--- config.mk ---
export PLATFORM = asap7
export DESIGN_NAME = irq_control_unit
export DESIGN_NICKNAME = d
export VERILOG_FILES = /design/src/rtl/irq_control_unit.sv
export SDC_FILE = /design/constraint.sdc
export NUM_CORES = 1
export LEC_CHECK = 0
export ABC_AREA = 1
export BUFFER_PORTS_ARGS = -buffer_cell BUFx2_ASAP7_75t_R
export CAP_MARGIN = 20
export CORE_MARGIN = 0.5
export CORE_UTILIZATION = 40
export CORNER = WC
export DETAILED_ROUTE_END_ITERATION = 8
export GPL_ROUTABILITY_DRIVEN = 0
export PLACE_DENSITY = 0.7
export SLEW_MARGIN = 20
export SYNTH_ARGS = -nofsm -noshare
export SYNTH_HDL_FRONTEND = slang
export SYNTH_SLANG_ARGS = --single-unit
--- constraint.sdc ---
# times in ps, capacitances in fF
create_clock -name clk -period 440 [get_ports clk]
set_clock_uncertainty 20 [all_clocks]
set_input_delay 22 -clock clk [delete_from_list [all_inputs] [get_ports clk]]
set_output_delay 22 -clock clk [all_outputs]
set_load 1 [all_outputs]
--- src/rtl/irq_control_unit.sv ---
// Multicycle MIPS-style control FSM with a single-level interrupt/NMI entry path.
// Vectors are registered on entry; ERET leaves the handler and reopens interrupt sampling.
module irq_control_unit #(
    parameter int          NUM_IRQ     = 4,
    parameter logic [31:0] VEC_BASE    = 32'h0000_0100,
    parameter logic [31:0] VEC_STRIDE  = 32'd16,
    parameter logic [5:0]  ERET_OPCODE = 6'b010000
) (
    input  logic               clk,
    input  logic               rst,
    input  logic [5:0]         opcode,
    input  logic [NUM_IRQ-1:0] irq,
    input  logic [NUM_IRQ-1:0] irq_mask,
    input  logic               nmint,
    input  logic               busy,
    output logic [1:0]         ALUOp,
    output logic [1:0]         ALUSrcB,
    output logic               MemtoReg,
    output logic               RegDst,
    output logic               IorD,
    output logic               ALUSrcA,
    output logic               IRWrite,
    output logic               MemWrite,
    output logic               PCWrite,
    output logic               Branch,
    output logic               RegWrite,
    output logic [2:0]         PCSrc,
    output logic               savePC,
    output logic [31:0]        vector_addr,
    output logic [NUM_IRQ-1:0] irq_ack,
    output logic               nmi_ack,
    output logic               in_service,
    output logic [3:0]         current_state
);

    localparam logic [5:0] OP_RTYPE = 6'b000000;
    localparam logic [5:0] OP_LW    = 6'b100011;
    localparam logic [5:0] OP_SW    = 6'b101011;
    localparam logic [5:0] OP_BEQ   = 6'b000100;
    localparam logic [5:0] OP_ADDI  = 6'b001000;
    localparam logic [5:0] OP_J     = 6'b000010;

    typedef enum logic [3:0] {
        S_FETCH    = 4'd0,
        S_DECODE   = 4'd1,
        S_MEMADR   = 4'd2,
        S_MEMREAD  = 4'd3,
        S_MEMWB    = 4'd4,
        S_MEMWRITE = 4'd5,
        S_EXECUTE  = 4'd6,
        S_ALUWB    = 4'd7,
        S_BRANCH   = 4'd8,
        S_ADDIEX   = 4'd9,
        S_ADDIWB   = 4'd10,
        S_JUMP     = 4'd11,
        S_IRQENTRY = 4'd12,
        S_ERET     = 4'd13
    } state_t;

    state_t             state;
    logic               taken_nmi;
    logic [NUM_IRQ-1:0] taken_irq;

    logic [NUM_IRQ-1:0] pending;
    logic [NUM_IRQ-1:0] irq_sel;
    logic [4:0]         irq_idx;
    logic [31:0]        irq_vec;
    logic               take_nmi;
    logic               take_irq;
    logic               take;

    assign pending = irq & ~irq_mask;

    // Lowest-index pending channel wins: scan from the top so the last hit is the lowest.
    always_comb begin
        irq_idx = '0;
        irq_sel = '0;
        for (int i = NUM_IRQ - 1; i >= 0; i--) begin
            if (pending[i]) begin
                irq_idx    = 5'(i);
                irq_sel    = '0;
                irq_sel[i] = 1'b1;
            end
        end
    end

    assign irq_vec  = VEC_BASE + (32'(irq_idx) + 32'd1) * VEC_STRIDE;
    assign take_nmi = nmint;
    assign take_irq = ~nmint & ~busy & (|pending);
    assign take     = (state == S_FETCH) & ~in_service & (take_nmi | take_irq);

    always_ff @(posedge clk) begin
        if (rst) begin
            state       <= S_FETCH;
            in_service  <= 1'b0;
            vector_addr <= '0;
            taken_nmi   <= 1'b0;
            taken_irq   <= '0;
        end else begin
            case (state)
                S_FETCH: begin
                    if (take) begin
                        state       <= S_IRQENTRY;
                        in_service  <= 1'b1;
                        taken_nmi   <= take_nmi;
                        taken_irq   <= take_nmi ? '0 : irq_sel;
                        vector_addr <= take_nmi ? VEC_BASE : irq_vec;
                    end else begin
                        state <= S_DECODE;
                    end
                end
                S_DECODE: begin
                    case (opcode)
                        OP_LW, OP_SW: state <= S_MEMADR;
                        OP_RTYPE:     state <= S_EXECUTE;
                        OP_BEQ:       state <= S_BRANCH;
                        OP_ADDI:      state <= S_ADDIEX;
                        OP_J:         state <= S_JUMP;
                        ERET_OPCODE:  state <= S_ERET;
                        default:      state <= S_FETCH;
                    endcase
                end
                S_MEMADR:  state <= (opcode == OP_SW) ? S_MEMWRITE : S_MEMREAD;
                S_MEMREAD: state <= S_MEMWB;
                S_EXECUTE: state <= S_ALUWB;
                S_ADDIEX:  state <= S_ADDIWB;
                S_ERET: begin
                    in_service <= 1'b0;
                    state      <= S_FETCH;
                end
                default:   state <= S_FETCH;
            endcase
        end
    end

    always_comb begin
        ALUOp    = 2'd0;
        ALUSrcB  = 2'd0;
        MemtoReg = 1'b0;
        RegDst   = 1'b0;
        IorD     = 1'b0;
        ALUSrcA  = 1'b0;
        IRWrite  = 1'b0;
        MemWrite = 1'b0;
        PCWrite  = 1'b0;
        Branch   = 1'b0;
        RegWrite = 1'b0;
        PCSrc    = 3'd0;
        savePC   = 1'b0;
        case (state)
            S_FETCH: begin
                // An interrupt steals the fetch slot: the PC and IR must stay untouched.
                IRWrite = ~take;
                PCWrite = ~take;
                ALUSrcB = 2'd1;
            end
            S_DECODE:   ALUSrcB = 2'd3;
            S_MEMADR: begin
                ALUSrcA = 1'b1;
                ALUSrcB = 2'd2;
            end
            S_MEMREAD:  IorD = 1'b1;
            S_MEMWB: begin
                MemtoReg = 1'b1;
                RegWrite = 1'b1;
            end
            S_MEMWRITE: begin
                IorD     = 1'b1;
                MemWrite = 1'b1;
            end
            S_EXECUTE: begin
                ALUSrcA = 1'b1;
                ALUOp   = 2'd2;
            end
            S_ALUWB: begin
                RegDst   = 1'b1;
                RegWrite = 1'b1;
            end
            S_BRANCH: begin
                ALUSrcA = 1'b1;
                ALUOp   = 2'd1;
                PCSrc   = 3'd1;
                Branch  = 1'b1;
            end
            S_ADDIEX: begin
                ALUSrcA = 1'b1;
                ALUSrcB = 2'd2;
            end
            S_ADDIWB:   RegWrite = 1'b1;
            S_JUMP: begin
                PCSrc   = 3'd2;
                PCWrite = 1'b1;
            end
            S_IRQENTRY: begin
                savePC  = 1'b1;
                PCSrc   = 3'd3;
                PCWrite = 1'b1;
            end
            S_ERET: begin
                PCSrc   = in_service ? 3'd4 : 3'd0;
                PCWrite = in_service;
            end
            default: ;
        endcase
    end

    assign irq_ack       = (state == S_IRQENTRY) ? taken_irq : '0;
    assign nmi_ack       = (state == S_IRQENTRY) & taken_nmi;
    assign current_state = state;

endmodule

--- asap7_excerpts/config.mk ---
# Some lines of asap7/config.mk
# A value set with ?= is a default, which the design's own settings replace.
export DONT_USE_CELLS          = *x1p*_ASAP7* *xp*_ASAP7*
export DONT_USE_CELLS          += SDF* ICG*
export MIN_ROUTING_LAYER       ?= M2
export MIN_CLK_ROUTING_LAYER   ?= M4
export MAX_ROUTING_LAYER       ?= M7
--- asap7_excerpts/tech.lef ---
# Some lines of asap7/lef/asap7_tech_1x_201209.lef
LAYER M1
  TYPE ROUTING ;
  DIRECTION VERTICAL ;
  PITCH 0.036 ;
  WIDTH 0.018 ;
END M1
LAYER M2
  TYPE ROUTING ;
  DIRECTION HORIZONTAL ;
  WIDTH 0.018 ;
  PITCH 0.045 0.036 ;
END M2
LAYER M3
  TYPE ROUTING ;
  DIRECTION VERTICAL ;
  PITCH 0.036 ;
  WIDTH 0.018 ;
END M3
LAYER M4
  TYPE ROUTING ;
  DIRECTION HORIZONTAL ;
  PITCH 0.048 ;
  WIDTH 0.024 ;
END M4
LAYER M5
  TYPE ROUTING ;
  DIRECTION VERTICAL ;
  PITCH 0.048 ;
  WIDTH 0.024 ;
END M5
LAYER M6
  TYPE ROUTING ;
  DIRECTION HORIZONTAL ;
  PITCH 0.064 ;
  WIDTH 0.032 ;
END M6
LAYER M7
  TYPE ROUTING ;
  DIRECTION VERTICAL ;
  PITCH 0.064 ;
  WIDTH 0.032 ;
  TYPE ROUTING ;
  DIRECTION VERTICAL ;
END M7
# Some lines of asap7/lef/asap7sc7p5t_28_R_1x_220121a.lef
SITE asap7sc7p5t
  CLASS CORE ;
  SIZE 0.054 BY 0.270 ;
END asap7sc7p5t
--- asap7_excerpts/setRC.tcl ---
# Some lines of asap7/setRC.tcl
# Resistance in kohm and capacitance in fF, per um of wire. Final timing uses extracted values instead.
set_layer_rc -layer M2 -resistance 4.62311E-02 -capacitance 1.84542E-01
set_layer_rc -layer M3 -resistance 3.63251E-02 -capacitance 1.53955E-01
set_layer_rc -layer M4 -resistance 2.03083E-02 -capacitance 1.89434E-01
set_layer_rc -layer M5 -resistance 1.93005E-02 -capacitance 1.71593E-01
set_layer_rc -layer M6 -resistance 1.18619E-02 -capacitance 1.76146E-01
set_layer_rc -layer M7 -resistance 1.25311E-02 -capacitance 1.47030E-01
set_wire_rc -signal -resistance 3.23151E-02 -capacitance 1.73323E-01
set_wire_rc -clock -resistance 5.13971E-02 -capacitance 1.44549E-01
--- asap7_excerpts/cells.lib ---
/* An excerpt, not the whole library; the values are those that the flow read. Cells: for some kinds
   of gate, the type with the most instances after synthesis of the first run. Some cells of the
   worst setup path after layout of the first run are included. Delay tables are given for some arcs
   of that path. The other tables are samples, cut to their first index points. Units and nominal
   conditions, the same in each file, are given once. Other cells, attributes and tables are
   omitted. */
/* asap7/lib/NLDM/asap7sc7p5t_AO_RVT_SS_nldm_211120.lib.gz */
library (asap7sc7p5t_AO_RVT_SS_nldm_211120) {
  delay_model : table_lookup;
  capacitive_load_unit (1,ff);
  leakage_power_unit : "1pW";
  time_unit : "1ps";
  voltage_unit : "1V";
  input_threshold_pct_fall : 50;
  input_threshold_pct_rise : 50;
  nom_temperature : 100;
  nom_voltage : 0.63;
  output_threshold_pct_fall : 50;
  output_threshold_pct_rise : 50;
  slew_lower_threshold_pct_fall : 10;
  slew_lower_threshold_pct_rise : 10;
  slew_upper_threshold_pct_fall : 90;
  slew_upper_threshold_pct_rise : 90;
  operating_conditions (PVT_0P63V_100C) {
    process : 1;
    temperature : 100;
    voltage : 0.63;
  }
  cell (AOI21x1_ASAP7_75t_R) {
    area : 0.11664;
    leakage_power () {
      value : 1808.77;
    }
    pin (Y) {
      direction : output;
      function : "(!A1 * !B) + (!A2 * !B)";
    }
    pin (A1) {
      direction : input;
      capacitance : 1.02945;
      rise_capacitance : 1.02081;
      fall_capacitance : 1.02945;
    }
    pin (A2) {
      direction : input;
      capacitance : 0.885352;
      rise_capacitance : 0.885352;
      fall_capacitance : 0.883103;
    }
    pin (B) {
      direction : input;
      capacitance : 1.06635;
      rise_capacitance : 1.06635;
      fall_capacitance : 1.06424;
    }
  }
}
/* asap7/lib/NLDM/asap7sc7p5t_INVBUF_RVT_SS_nldm_220122.lib.gz */
library (asap7sc7p5t_INVBUF_RVT_SS_nldm_211120) {
  power_lut_template (power_template_7x7_x1) {
    variable_1 : input_transition_time;
    variable_2 : total_output_net_capacitance;
  }
  cell (BUFx2_ASAP7_75t_R) {
    area : 0.0729;
    leakage_power () {
      value : 1885.9;
    }
    pin (Y) {
      direction : output;
      function : "A";
      internal_power () {
        related_pin : "A";
        rise_power (power_template_7x7_x1) {
          index_1 ("5, 10");
          index_2 ("1.44, 2.88, 5.76");
          values ( \
            "0.136934, 0.143171, 0.148052", \
            "0.135041, 0.141069, 0.146002" \
          );
        }
      }
    }
    pin (A) {
      direction : input;
      capacitance : 0.5065;
      rise_capacitance : 0.5065;
      fall_capacitance : 0.506375;
    }
  }
  cell (INVx1_ASAP7_75t_R) {
    area : 0.04374;
    leakage_power () {
      value : 707.158;
    }
    pin (Y) {
      direction : output;
      function : "!A";
    }
    pin (A) {
      direction : input;
      capacitance : 0.578766;
      rise_capacitance : 0.578766;
      fall_capacitance : 0.578112;
    }
  }
}
/* asap7/lib/NLDM/asap7sc7p5t_SIMPLE_RVT_SS_nldm_211120.lib.gz */
library (asap7sc7p5t_SIMPLE_RVT_SS_nldm_211120) {
  lu_table_template (delay_template_7x7_x1) {
    variable_1 : input_net_transition;
    variable_2 : total_output_net_capacitance;
  }
  cell (NAND2x1_ASAP7_75t_R) {
    area : 0.08748;
    leakage_power () {
      value : 1019.9;
    }
    pin (Y) {
      direction : output;
      function : "(!A) + (!B)";
      timing () {
        related_pin : "B";
        timing_sense : negative_unate;
        timing_type : combinational;
        cell_fall (delay_template_7x7_x1) {
          index_1 ("5, 10, 20, 40, 80, 160, 320");
          index_2 ("0.72, 1.44, 2.88, 5.76, 11.52, 23.04, 46.08");
          values ( \
            "9.04854, 12.295, 18.7377, 31.3295, 56.5121, 106.926, 207.685", \
            "10.6959, 13.9157, 20.2713, 32.9274, 58.1465, 108.504, 209.284", \
            "13.6523, 17.3212, 23.6727, 36.3268, 61.5266, 111.892, 212.49", \
            "17.6222, 22.6604, 30.5918, 43.5317, 68.4885, 118.522, 219.377", \
            "22.5577, 29.4689, 40.4363, 56.6554, 82.4762, 132.469, 232.882", \
            "28.3729, 38.0318, 53.0942, 75.6394, 108.877, 159.779, 261.03", \
            "34.65, 47.8183, 68.7592, 99.8869, 144.873, 213.552, 318.866" \
          );
        }
      }
    }
    pin (A) {
      direction : input;
      capacitance : 0.924899;
      rise_capacitance : 0.924899;
      fall_capacitance : 0.89242;
    }
    pin (B) {
      direction : input;
      capacitance : 0.924444;
      rise_capacitance : 0.924352;
      fall_capacitance : 0.924444;
    }
  }
  cell (NOR2x1_ASAP7_75t_R) {
    area : 0.08748;
    leakage_power () {
      value : 1352.53;
    }
    pin (Y) {
      direction : output;
      function : "(!A * !B)";
      timing () {
        related_pin : "B";
        timing_sense : negative_unate;
        timing_type : combinational;
        cell_rise (delay_template_7x7_x1) {
          index_1 ("5, 10, 20, 40, 80, 160, 320");
          index_2 ("0.72, 1.44, 2.88, 5.76, 11.52, 23.04, 46.08");
          values ( \
            "12.1889, 16.9342, 26.1668, 44.5129, 81.1016, 154.208, 300.317", \
            "13.4956, 18.2622, 27.5688, 45.9378, 82.7083, 155.675, 301.895", \
            "16.5138, 21.2471, 30.6211, 48.9933, 85.4895, 158.619, 304.702", \
            "20.4932, 26.8619, 36.9603, 55.316, 91.9271, 164.929, 310.919", \
            "25.4163, 33.7926, 47.462, 68.3238, 104.858, 177.894, 323.032", \
            "30.898, 42.3245, 60.5409, 88.2329, 130.883, 203.894, 349.498", \
            "36.5327, 51.5052, 75.9461, 112.316, 169.817, 256.109, 400.973" \
          );
        }
      }
    }
    pin (A) {
      direction : input;
      capacitance : 0.940205;
      rise_capacitance : 0.913092;
      fall_capacitance : 0.940205;
    }
    pin (B) {
      direction : input;
      capacitance : 0.955654;
      rise_capacitance : 0.955654;
      fall_capacitance : 0.953931;
    }
  }
  cell (OR3x1_ASAP7_75t_R) {
    area : 0.08748;
    pin (Y) {
      direction : output;
      function : "(A) + (B) + (C)";
      timing () {
        related_pin : "A";
        timing_sense : positive_unate;
        timing_type : combinational;
        cell_fall (delay_template_7x7_x1) {
          index_1 ("5, 10, 20, 40, 80, 160, 320");
          index_2 ("0.72, 1.44, 2.88, 5.76, 11.52, 23.04, 46.08");
          values ( \
            "40.2782, 45.7847, 54.8203, 70.3233, 98.9317, 154.837, 266.233", \
            "41.0128, 46.5391, 55.5728, 71.062, 99.6926, 155.596, 266.997", \
            "43.2267, 48.7517, 57.772, 73.2835, 101.901, 157.831, 269.216", \
            "48.7704, 54.2611, 63.2867, 78.7947, 107.433, 163.352, 274.741", \
            "58.1873, 64.1409, 73.3708, 89.0467, 117.685, 173.83, 285.179", \
            "71.2779, 77.2032, 86.6937, 102.781, 132.016, 187.896, 299.295", \
            "89.822, 96.1613, 106.068, 122.492, 151.865, 208.502, 320.693" \
          );
        }
      }
    }
    pin (A) {
      direction : input;
      capacitance : 0.549179;
      rise_capacitance : 0.549179;
      fall_capacitance : 0.548439;
    }
    pin (B) {
      direction : input;
      capacitance : 0.510903;
      rise_capacitance : 0.504309;
      fall_capacitance : 0.510903;
    }
    pin (C) {
      direction : input;
      capacitance : 0.511424;
      rise_capacitance : 0.50249;
      fall_capacitance : 0.511424;
    }
  }
}
# Yosys cells after proc, flatten, opt, wreduce, memory -nomap -nowiden
# Cells that the tools add are included.
# classes
add_sub_neg	2
mul	0
n_div	0
magnitude_cmp	0
eq_ne	20
shifts	0
mux	31
bitwise_logic	12
reduce_logical	12
# op_table
operator	n
$pmux 4 s6	2
$mux 4	7
$eq 4x4->1 const B	6
$eq 4x3->1 const B	4
$mux 5	3
$eq 6x6->1 const B	2
$pmux 3 s4	1
$add 9x10->11 const A	1
$mux 11	1
$mux 1	10
$eq 4x2->1 const B	2
$reduce_or 2->1	4
$reduce_or 4->1	2
$add 5x1->6 const B	1
$eq 6x2->1 const B	1
$eq 6x3->1 const B	1
$eq 6x4->1 const B	1
$eq 6x5->1 const B	1
$logic_not 6->1	1
$mux 3	2
$pmux 2 s3	1
$and 1x1->1	5
$and 4x4->4	1
$eq 4x1->1 const B	1
12 further kinds	16
# totals
reg_bits	42
latch_bits	0
ramBits	0
romBits	0
input_bits	18
out_inout_bits	59
n_memories	0

# Depth between registers and ports, before layout
# Gate-level depths: netlist of the first run.
# logic_depth
ltp_word	9
depth_mapped	8

# Worst setup path after synthesis of the first run
# No wires, ideal clock.
# synth_timing
path_type	register to register
startpoint	reg state[0], in the netlist current_state[0]
endpoint	reg vector_addr[4]
setup_ps	29.4
arrival_ps	352.3
required_ps	390.6
slack_ps	38.4
path_stages_with_launch	8
path_cell_list	DFFHQNx1 -> NAND2x2 -> NOR2x2 -> NAND3x1 -> OAI21x1 -> INVx4 -> NOR2x2 -> NOR2x2
# synth_via
elab_chain_cells	4
# synth_rtl
item	line	text
from (decl)	60	state_t state;
from (signal assigned)	123	S_MEMADR: state <= (opcode == OP_SW) ? S_MEMWRITE : S_MEMREAD;
$logic_not 4->1 (*)	90, 100	
$and 1x1->1 (2 in series)	90	assign take = (state == S_FETCH) & ~in_service & (take_nmi | take_irq);
$reduce_and 2->1 (no source line) (*)	--	
to (signal assigned)	107	vector_addr <= take_nmi ? VEC_BASE : irq_vec;
to (decl)	29	output logic [31:0] vector_addr,
# Mark *: on every way between the ends. The rest lies on a longest branch, timed or not.
# A chain may end at the register's enable or synchronous reset.

# Worst setup path after layout of the first run
# layout_timing
startpoint	reg state[0], in the netlist current_state[0]
endpoint	out PCWrite
# layout_via
elab_chain_cells	5
word_cells_on_any_way	9
cone_classes	eq/ne: 3; mux: 1; bitwise: 3; reduce/logical: 2
# layout_rtl
item	line	text
$logic_not 4->1	90, 150	
$and 1x1->1 (2 in series)	90	
$not 1->1	154	PCWrite = ~take;
$pmux 1 s3 (*)	150	case (state)
to (decl)	24	output logic PCWrite,
# Marks and branches as above.

# The excerpt's cells in the synthesized netlist of the first run
# synth_cell_usage
lib_cell	n	total_area_um2
BUFx2	34	2.479
INVx1	32	1.400
NOR2x1	23	2.012
NAND2x1	19	1.662
AOI21x1	15	1.750
OR3x1	3	0.262
types not in the excerpt (21)	76	11.081
all cells	202	20.645

# Slew, load and delay along the final worst setup path of the first run
# With extracted wires. A load is pins plus wire; the timer also models wire resistance, so a delay can differ from the table's value at that load.
# layout_launch
path_type	register to output
launch_clock_arrival_ps	61.6
# layout_arcs
lib_cell	pins	edge_in_out	input_wire_delay_ps	input_slew_ps	fanout	load_cap_fF	cell_delay_ps	t_out_ps
DFFHQNx1	CLK -> QN	rise -> fall	0.0	35.6	3	3.48	105.0	166.6
INVx2	A -> Y	fall -> rise	0.2	61.7	3	2.64	29.3	196.1
NAND2x1	B -> Y	rise -> fall	0.1	35.3	3	3.24	30.5	226.7
OR3x1	A -> Y	fall -> fall	0.2	39.0	2	1.68	55.4	282.3
NOR2x1	B -> Y	fall -> rise	0.1	28.8	2	1.64	25.0	307.4
NOR2x1	A -> Y	rise -> fall	0.1	40.9	1	0.90	25.1	332.6
NAND2x1	A -> Y	fall -> rise	0.0	23.1	1	0.53	20.1	352.7
BUFx2	A -> Y	rise -> rise	0.0	23.7	1	1.11	29.9	382.7
# layout_capture
arrival_ps	382.8
required_ps	398.0
slack_ps	15.2

==> run_results.csv, run 1 <==
group,metric,value,unit
outcome,outcome,"finished, final reports clean",
detailed_routing,initialDrtViolationCount,5,
clocking,numCtsBuffers,3,
detailed_routing,routed_via_density,5.19,
floorplan,chipHeight,8.18,µm
worst_setup_path,worstSetupPathType,"reg -> out",
synthesis,syn_area,20.6,µm²
timing,setup_viol,0,
detailed_routing,drc,0,
synthesis,synth_flop_cell,"DFFHQNx1",
clocking,cts_sinks,13,
detailed_routing,dr.pass1.iters,2,
detailed_routing,wirelength,346,µm
timing,worst_pin_slew,93.6,ps
synthesis,yosys_warnings,1,
placed_design,place.port_buffers,48,
clocking,cts_tree,"built",
synthesis,avgSynthCellArea,0.102,µm²
placed_design,dp.cells,298,
clocking,insertion_delay,62,ps
placed_design,place_area,24.3,µm²
floorplan,fp.coreArea,50.0,µm²
global_routing,grt_overflow,0,
floorplan,row_count,26,
synthesis,synth-seq-cells,13,
global_routing,grt_pass1_vias,1572,
worst_setup_path,startpoint_type,"register",
final_layout,insertedDiodeCount,0,
timing,rsz0062_at_grt,"yes",
floorplan,die-area,67.0,µm²
flow_run,drv_cap,0,
worst_setup_path,worstPathMaxFanout,3,
final_layout,layout-drive-gt1-share,35.9,%
min_path,hold_path_class,"in -> reg",
clocking,clockBufferDepth,2,
timing,fmax,2350,MHz
timing,period_share,96.5,%
final_layout,final_cells,311,
global_routing,track_usage,6.69,%
placed_design,hpwl,312,µm
pwr,power_density,8590,nW/µm²
worst_setup_path,cp_data_required_time,398,ps
timing,report.final.slew_viol_count,0,
pwr,power.leakage,0.298,µW
clocking,h-tree-depth,1,
clocking,root_buffer,"BUFx2",
clocking,clkTransAtPathRegs,36,ps
timing,max-slew-margin-rel,70.8,%
detailed_routing,wl_per_cell,1.11,µm
synthesis,synthCells,202,
synthesis,async_reset_ff_share,0,%
worst_setup_path,critPathArrivalTime,383,ps
timing,min_period,425,ps
final_layout,stdcell_area,25.4,µm²
global_routing,grt_pass1_wl,589,µm
timing,fin_setup_tns,0,ps
synthesis,synth_cell_types,27,
worst_setup_path,endpoint_kind,"primary output",
pwr,irDropWorstVdd,2.35,mV
floorplan,dieWidth,8.18,µm
final_layout,areaGrowthSynthToFinish,23.0,%
global_routing,grt_max_degree,10,
synthesis,yosysSeqAreaShare,18.4,%
floorplan,initial_core_util,41.3,%
timing,hold_violations,0,
floorplan,num_io_pins,77,
pwr,power,218,µW
detailed_routing,dr_total_vias,1613,
final_layout,nNetsFinal,278,
detailed_routing,ant_nets,0,
[per-stage QoR]
step / hold WS (ps) / utilization [%] / setup WS [ps]
2_1_floorplan: 33.9 / - / 38.4
3_3_place_gp: 38.5 / 48.6 / 44.9
3_5_place_dp: 38.6 / 48.6 / 36.6
4_1_cts: 4.61 / 50.3 / 0.910
5_1_grt: 6.07 / 50.8 / -0.260
6_report: 4.33 / 50.8 / 15.2
[cells in the mapped netlist (all sizes together) (4+ instances only)]
| cell | number | area share [%] |
|---|---|---|
| AND2 | 6 | 2.8 |
| AND3 | 8 | 3.4 |
| AO21 | 4 | 1.7 |
| AOI21 | 15 | 8.5 |
| BUF | 37 | 14 |
| DFFHQN | 13 | 18 |
| INV | 36 | 8.1 |
| NAND2 | 23 | 11 |
| NAND3 | 6 | 4.7 |
| NOR2 | 28 | 13 |
| OAI21 | 12 | 6.8 |
[cell usage in the layout (no fill, tap or decap)]
master	synthesis	final
NAND3x1	6	6
NAND2x1	19	19
AND2x4	1	1
AO21x1	4	4
INVx2	2	4
BUFx2	34	65
INVx1	32	30
OAI21x1	12	12
OR3x1	3	3
AND2x2	5	5
OA21x2	3	3
BUFx3	1	2
TIELOx1	1	28
DFFHQNx1	13	13
INVx3	1	1
OA211x2	1	1
AOI21x1	15	15
NOR3x1	2	2
INVx4	1	1
NOR2x1	23	22
AND3x1	8	8
NAND2x2	4	4
AOI22x1	1	1
NOR2x2	5	6
AND4x1	3	3
[kinds of logic (layout without fill, tap and decap cells)]
family          count (synthesis)  count (layout)  share of synthesized area [%]
compound gates                 36              36                           19.7
buf+inv                        73             103                           22.4
flops                          13              13                           18.4
other cells                     1              28                          0.212
simple gates                   79              79                           39.3
[flip-flops by register name, indices dropped and copies added, names as in the netlist]
| signal | flops |
|---|---|
| current_state | 4 |
| taken_irq | 4 |
| vector_addr | 3 |
| in_service | 1 |
| taken_nmi | 1 |
[what timing repair did]
| item | 4_1_cts | 5_1_grt |
|---|---|---|
| setup buffers | 3 | 2 |
| setup endpoints to repair | 2 | 2 |
| hold endpoints to repair | 7 | 0 |
| resized for setup | 1 | 2 |
| hold buffers | 4 | 0 |
| pin swaps | 0 | 1 |
[power by group]
group,leakage [µW],internal (µW),switching [µW]
registers,0.0352,46.2,7.09
clock network,0.00377,7.16,8.72
logic,0.259,57.4,91.2
total,0.298,111,107
[routing by layer]
layer	track usage [%]	part of all wire, %	wire, µm
M7	0	0	0
M6	0	0	0
M5	3.23	6.1	21
M4	2.16	12	41
M3	12.5	42	147
M2	15.0	39	136
[cell type report]
| cell class | instances | area [µm²] |
|---|---|---|
| clock buffers | 4 | 0.292 |
| fillers | 315 | 24.6 |
| inverters | 36 | 1.71 |
| multi-input cells | 115 | 12.2 |
| flip-flops and latches | 13 | 3.79 |
| well taps | 52 | 1.52 |
| tie cells | 28 | 1.22 |
| repair buffers | 63 | 4.62 |
[worst paths after layout]
kind	cells after the start	from	endpoint	slack [ps]
max reg2reg	8	current_state[2]	taken_irq[1]	27
min reg2reg	1	taken_irq[3]	taken_irq[3]	59
max	7	current_state[0]	PCWrite	15
min	5	rst	taken_irq[3]	4
[critical path, cell delays in order, from the launching register on]
cell and delay, ps:
DFFHQNx1 105, INVx2 29, NAND2x1 30, OR3x1 55, NOR2x1 25, NOR2x1 25
NAND2x1 20, BUFx2 30
(Power assumes the default switching activity.)
==> run 2, diff against run 1 <==
Settings changed: PLACE_DENSITY 0.7 to 0.82.
==> run 2 against run 1 <==
  * Register-to-register slack worse by 7 ps
  * First-iteration DRC count is 20% lower
  * Die area unchanged
  * Worst setup slack got worse by 5.3 ps
==> run_results.csv, run 2 (same netlist as run 1, synthesis figures left out) <==
group,metric,value,unit
worst_setup_path,startpoint_type,"register",
timing,hold_violations,0,
pwr,irDropWorstVdd,2.47,mV
timing,report.final.slew_viol_count,0,
worst_setup_path,r2r-start,"current_state[2]",
pwr,power,228,µW
timing,period_share,97.7,%
floorplan,num_io_pins,77,
placed_design,place.port_buffers,48,
floorplan,initial_core_util,41.3,%
worst_setup_path,cp.buffers_inverters,3,
clocking,numCtsBuffers,3,
final_layout,layout-drive-gt1-share,37.2,%
detailed_routing,initialDrtViolationCount,4,
clocking,cts_sinks,13,
flow_run,drv_cap,0,
final_layout,n_fill_cell,306,
placed_design,hpwl,321,µm
detailed_routing,dr.pass1.iters,2,
worst_setup_path,critPathArrivalTime,388,ps
detailed_routing,routed_via_density,5.09,
final_layout,nNetsFinal,280,
timing,worst_pin_slew,118,ps
worst_setup_path,critical_path.max_stage_delay,92,ps
worst_setup_path,cp_top_family,"simple AND/OR/NAND/NOR gates",
detailed_routing,wirelength,364,µm
final_layout,layout_common_cells,"BUFx2 (62), INVx1 (29), TIELOx1 (28)",
clocking,cts_tree,"built",
worst_setup_path,critical_path.cell_chain,"BUFx3, INVx2, NAND2x2, OR3x1, NOR2x1, NOR2x1, NAND2x1, BUFx2",
clocking,h-tree-depth,1,
global_routing,grt_overflow,0,
final_layout,final_common_cell,"BUFx2",
detailed_routing,dr_total_vias,1594,
worst_setup_path,reg2regPathDepth,8,
timing,setup_viol,0,
floorplan,row_count,26,
min_path,min-delay-start,"irq_mask[2]",
worst_setup_path,endpoint_kind,"primary output",
clocking,root_buffer,"BUFx2",
floorplan,chipHeight,8.18,µm
global_routing,track_usage,6.81,%
min_path,hold_end,"taken_irq[3]",
global_routing,grt_pass1_vias,1595,
clocking,clockBufferDepth,2,
pwr,power.leakage,0.308,µW
placed_design,place_area,24.3,µm²
worst_setup_path,rrSetupSlack,20,ps
min_path,hold_path_class,"in -> reg",
final_layout,stdcell_area,25.8,µm²
min_path,whs_path_depth,4,
final_layout,areaGrowthSynthToFinish,25.0,%
worst_setup_path,worstSetupPathType,"reg -> out",
floorplan,dieWidth,8.18,µm
clocking,clkTransAtPathRegs,42,ps
detailed_routing,wl_per_cell,1.16,µm
detailed_routing,ant_nets,0,
worst_setup_path,worstPathMaxFanout,3,
global_routing,grt_max_degree,10,
global_routing,grt_pass1_wl,609,µm
pwr,power_density,8820,nW/µm²
outcome,outcome,"finished, final reports clean",
worst_setup_path,slowest_stage,"DFFHQNx1",
worst_setup_path,r2r-end,"taken_irq[1]",
floorplan,die-area,67.0,µm²
final_layout,insertedDiodeCount,0,
clocking,insertion_delay,64,ps
worst_setup_path,cpMostUsedCell,"NOR2x1",
floorplan,fp.coreArea,50.0,µm²
timing,min_period,430,ps
detailed_routing,drc,0,
timing,max-slew-margin-rel,63.0,%
worst_setup_path,cp_data_required_time,398,ps
timing,fmax,2330,MHz
==> run 2: changes by cell type in the layout (fill, tap and decap cells not counted) <==
cell,before,now
NAND2x2,4,5
INVx1,30,29
BUFx10,0,1
NAND2x1,19,18
INVx2,4,5
BUFx2,65,62
BUFx3,2,6
==> run 2: layer usage <==
| layer | track usage (%) | up-vias | routed length, µm |
|---|---|---|---|
| M1 | - | 684 | - |
| M4 | 1.91 | 32 | 34 |
| M5 | 3.16 | 0 | 21 |
| M7 | 0 | - | 0 |
| M3 | 13.7 | 93 | 168 |
| M2 | 14.4 | 785 | 140 |
| M6 | 0 | 0 | 0 |
==> run 2: worst max path at each step <==
stage                startpoint              to  slack (ps)  depth (start not counted)
5_1_grt        current_state[0]         PCWrite          -3                          8
3_5_place_dp   current_state[2]    taken_irq[1]          38                          7
2_1_floorplan  current_state[0]  vector_addr[4]          38                          7
4_1_cts        current_state[1]         PCWrite           2                          8
3_3_place_gp   current_state[1]  vector_addr[5]          52                          7
6_report       current_state[0]         PCWrite          10                          8
==> run 2: cell type report <==
cell class | instances | area [µm²] | share of cell area, %
Clock buffer | 4 | 0.423 | 1.64
Inverter | 36 | 1.72 | 6.67
Multi-Input combinational cell | 115 | 12.3 | 47.7
Sequential cell | 13 | 3.79 | 14.7
Tap cell | 52 | 1.52 | 5.88
Tie cell | 28 | 1.22 | 4.75
Timing Repair Buffer | 65 | 4.83 | 18.7
==> run 2: worst reg2reg max path: cells and delay by family (launching register included) <==
family                 cells  stage delay, ps
AND/OR/NAND/NOR            4             130
flip-flops                 1              89
AO/OA/AOI/OAI              2              80
buffers and inverters      2              95
==> run 2: timing repair <==
| item | CTS | global route |
|---|---|---|
| setup buffers | 3 | 3 |
| endpoints found under the hold margin | 7 | 1 |
| hold buffers | 4 | 1 |
| resized for setup | 4 | 4 |
| pin swaps | 1 | 2 |
| endpoints found under the setup margin | 2 | 2 |
==> run 2: through the flow <==
stage	hold slack, ps	cells	util [%]	worst slack, ps	TNS, ps
2_1_floorplan	33.9	229	-	38.4	0
3_3_place_gp	38.3	298	48.6	51.6	0
3_5_place_dp	38.1	298	48.6	38.5	0
4_1_cts	1.18	309	50.7	1.52	0
5_1_grt	5.02	313	51.6	-3.17	-3.26
6_report	5.57	313	51.6	9.92	0
==> run 2: where the power goes <==
| group | total, µW | switching [µW] | internal, µW |
|---|---|---|---|
| logic | 152 | 92.9 | 59.2 |
| clock network | 22.4 | 9.49 | 12.9 |
| registers | 52.9 | 6.67 | 46.2 |
==> run 3, diff against run 2 <==
Settings changed: CORE_UTILIZATION 40 to 35, PLACE_DENSITY 0.82 to 0.75.
==> run 3 against run 2 <==
  * Register-to-register slack about the same
  * Cell count increased by 3.8%
  * Largest cell class unchanged
  * Sequential share of layout area decreased by 0.44 points
  * Sequential cell count unchanged
  * Critical path type unchanged
  * Sequential power increased by 3%
  * Largest power group unchanged
  * Critical path depth decreased by 2
  * Maximum frequency increased by 0.35%
==> run_results.csv, run 3 (same netlist as run 1, synthesis figures left out) <==
group,metric,value,unit
outcome,outcome,"finished, final reports clean",
clocking,clockBufferDepth,2,
worst_setup_path,reg2regPathDepth,9,
pwr,p_comb_share,68.5,%
worst_setup_path,critPathArrivalTime,387,ps
detailed_routing,initialDrtViolationCount,18,
worst_setup_path,r2r-start,"current_state[2]",
clocking,root_buffer,"BUFx2",
clocking,numCtsBuffers,3,
timing,fin_setup_tns,0,ps
detailed_routing,m2_length,142,µm
pwr,switching_power,111,µW
worst_setup_path,endpoint_kind,"primary output",
timing,fmax,2330,MHz
detailed_routing,dr_total_vias,1602,
final_layout,layout-drive-gt1-share,38.7,%
global_routing,grt_max_degree,10,
pwr,power,243,µW
placed_design,place.port_buffers,48,
floorplan,chipHeight,8.68,µm
worst_setup_path,worstPathMaxFanout,4,
detailed_routing,routed_via_density,4.93,
clocking,insertion_delay,62,ps
pwr,power.leakage,0.328,µW
worst_setup_path,startpoint_type,"register",
global_routing,grt_overflow,0,
timing,setup_viol,0,
clocking,cts_tree,"built",
floorplan,row_count,28,
worst_setup_path,cp_data_required_time,398,ps
floorplan,num_io_pins,77,
worst_setup_path,crit_end,"ALUSrcB[1]",
final_layout,n_fill_cell,323,
pwr,irDropWorstVdd,2.26,mV
placed_design,dp.cells,300,
final_layout,insertedDiodeCount,0,
final_layout,final_cells,325,
min_path,hold_path_class,"in -> reg",
final_layout,layout_common_cells,"BUFx2 (71), INVx1 (29), TIELOx1 (28)",
timing,rsz0062_at_grt,"yes",
timing,period_share,97.4,%
timing,min_period,429,ps
timing,max-slew-margin-rel,70.3,%
final_layout,nNetsFinal,288,
detailed_routing,route.m3.wl,163,µm
flow_run,drv_cap,0,
timing,hold_violations,0,
pwr,power_density,9120,nW/µm²
global_routing,grt_pass1_vias,1532,
final_layout,final_common_cell,"BUFx2",
floorplan,dieWidth,8.68,µm
detailed_routing,drc,0,
worst_setup_path,worstSetupPathType,"reg -> out",
floorplan,fp.coreArea,57.6,µm²
clocking,h-tree-depth,1,
worst_setup_path,startpoint,"current_state[1]",
clocking,clkTransAtPathRegs,39,ps
pwr,seqPwrFrac,22.4,%
placed_design,hpwl,321,µm
floorplan,die-area,75.3,µm²
detailed_routing,ant_nets,0,
pwr,p_sw_share,45.9,%
global_routing,grt_pass1_wl,620,µm
final_layout,areaGrowthSynthToFinish,28.9,%
detailed_routing,wl_m4,34,µm
pwr,p_int,131,µW
clocking,cts_sinks,13,
global_routing,track_usage,6.08,%
timing,worst_pin_slew,95.1,ps
worst_setup_path,rrSetupSlack,20,ps
detailed_routing,wl_per_cell,1.11,µm
floorplan,initial_core_util,35.9,%
detailed_routing,dr.pass1.iters,2,
worst_setup_path,r2r-end,"vector_addr[4]",
pwr,clockPowerShare,9.1,%
detailed_routing,wirelength,362,µm
timing,report.final.slew_viol_count,0,
run 3: how the worst min path moves through the flow:
stage                     cells after the start      endpoint  slack, ps  start
after floorplan                               2  taken_irq[1]         34    rst
after global placement                        2  taken_irq[1]         39    rst
after detailed placement                      2  taken_irq[1]         40    rst
after CTS                                     5  taken_irq[0]          3    rst
after global routing                          5  taken_irq[0]          5    rst
final                                         5  taken_irq[0]          4    rst
run 3: critical path, cell delays in order, from the launching register on:
cell      delay (ps)
DFFHQNx1         114
NAND2x1           57
INVx2             27
NAND2x1           28
INVx1             21
OR3x1             44
BUFx2             32
run 3: what timing repair did:
| action | in CTS | in global routing |
|---|---|---|
| hold endpoints to repair | 7 | 0 |
| hold buffers | 4 | 0 |
| gates resized for setup | 0 | 4 |
| setup endpoints to repair | 2 | 6 |
| setup buffers | 3 | 14 |
| pin swaps | 1 | 4 |
run 3: layer usage:
metal  share of wire (%)  global-route usage, %
M7                     0                      0
M3                    45                   10.9
M2                    39                   13.9
M4                   9.4                   1.84
M5                   6.1                   3.23
M6                     0                      0
run 3: per-stage QoR:
step | setup slack [ps] | util [%] | cell area, µm² | hold WS (ps)
CTS | -10.8 | 43.8 | 25.2 | 3.49
global placement | 38.7 | 42.2 | 24.3 | 38.9
finish | 11.4 | 46.2 | 26.6 | 3.81
floorplan | 38.4 | - | 21.8 | 33.9
detailed placement | 32.1 | 42.2 | 24.3 | 40.0
global route | -5.06 | 46.2 | 26.6 | 4.61
run 3: layout make-up:
type / count / area, µm² / area share (%)
multi-input cells: 115 / 12.2 / 46.0
repair buffers: 73 / 5.57 / 20.9
flip-flops and latches: 13 / 3.79 / 14.2
inverters: 36 / 1.72 / 6.47
well taps: 56 / 1.63 / 6.14
tie cells: 28 / 1.22 / 4.60
clock buffers: 4 / 0.423 / 1.59
run 3: power by group through the flow:
stage                     Combinational, µW  Clock [µW]  Sequential (µW)
after floorplan                         116           0             54.4
after global placement                  140           0             56.7
after detailed placement                141           0             56.9
after CTS                               145        22.4             54.9
after global routing                    176        23.3             54.8
final                                   166        22.1             54.3
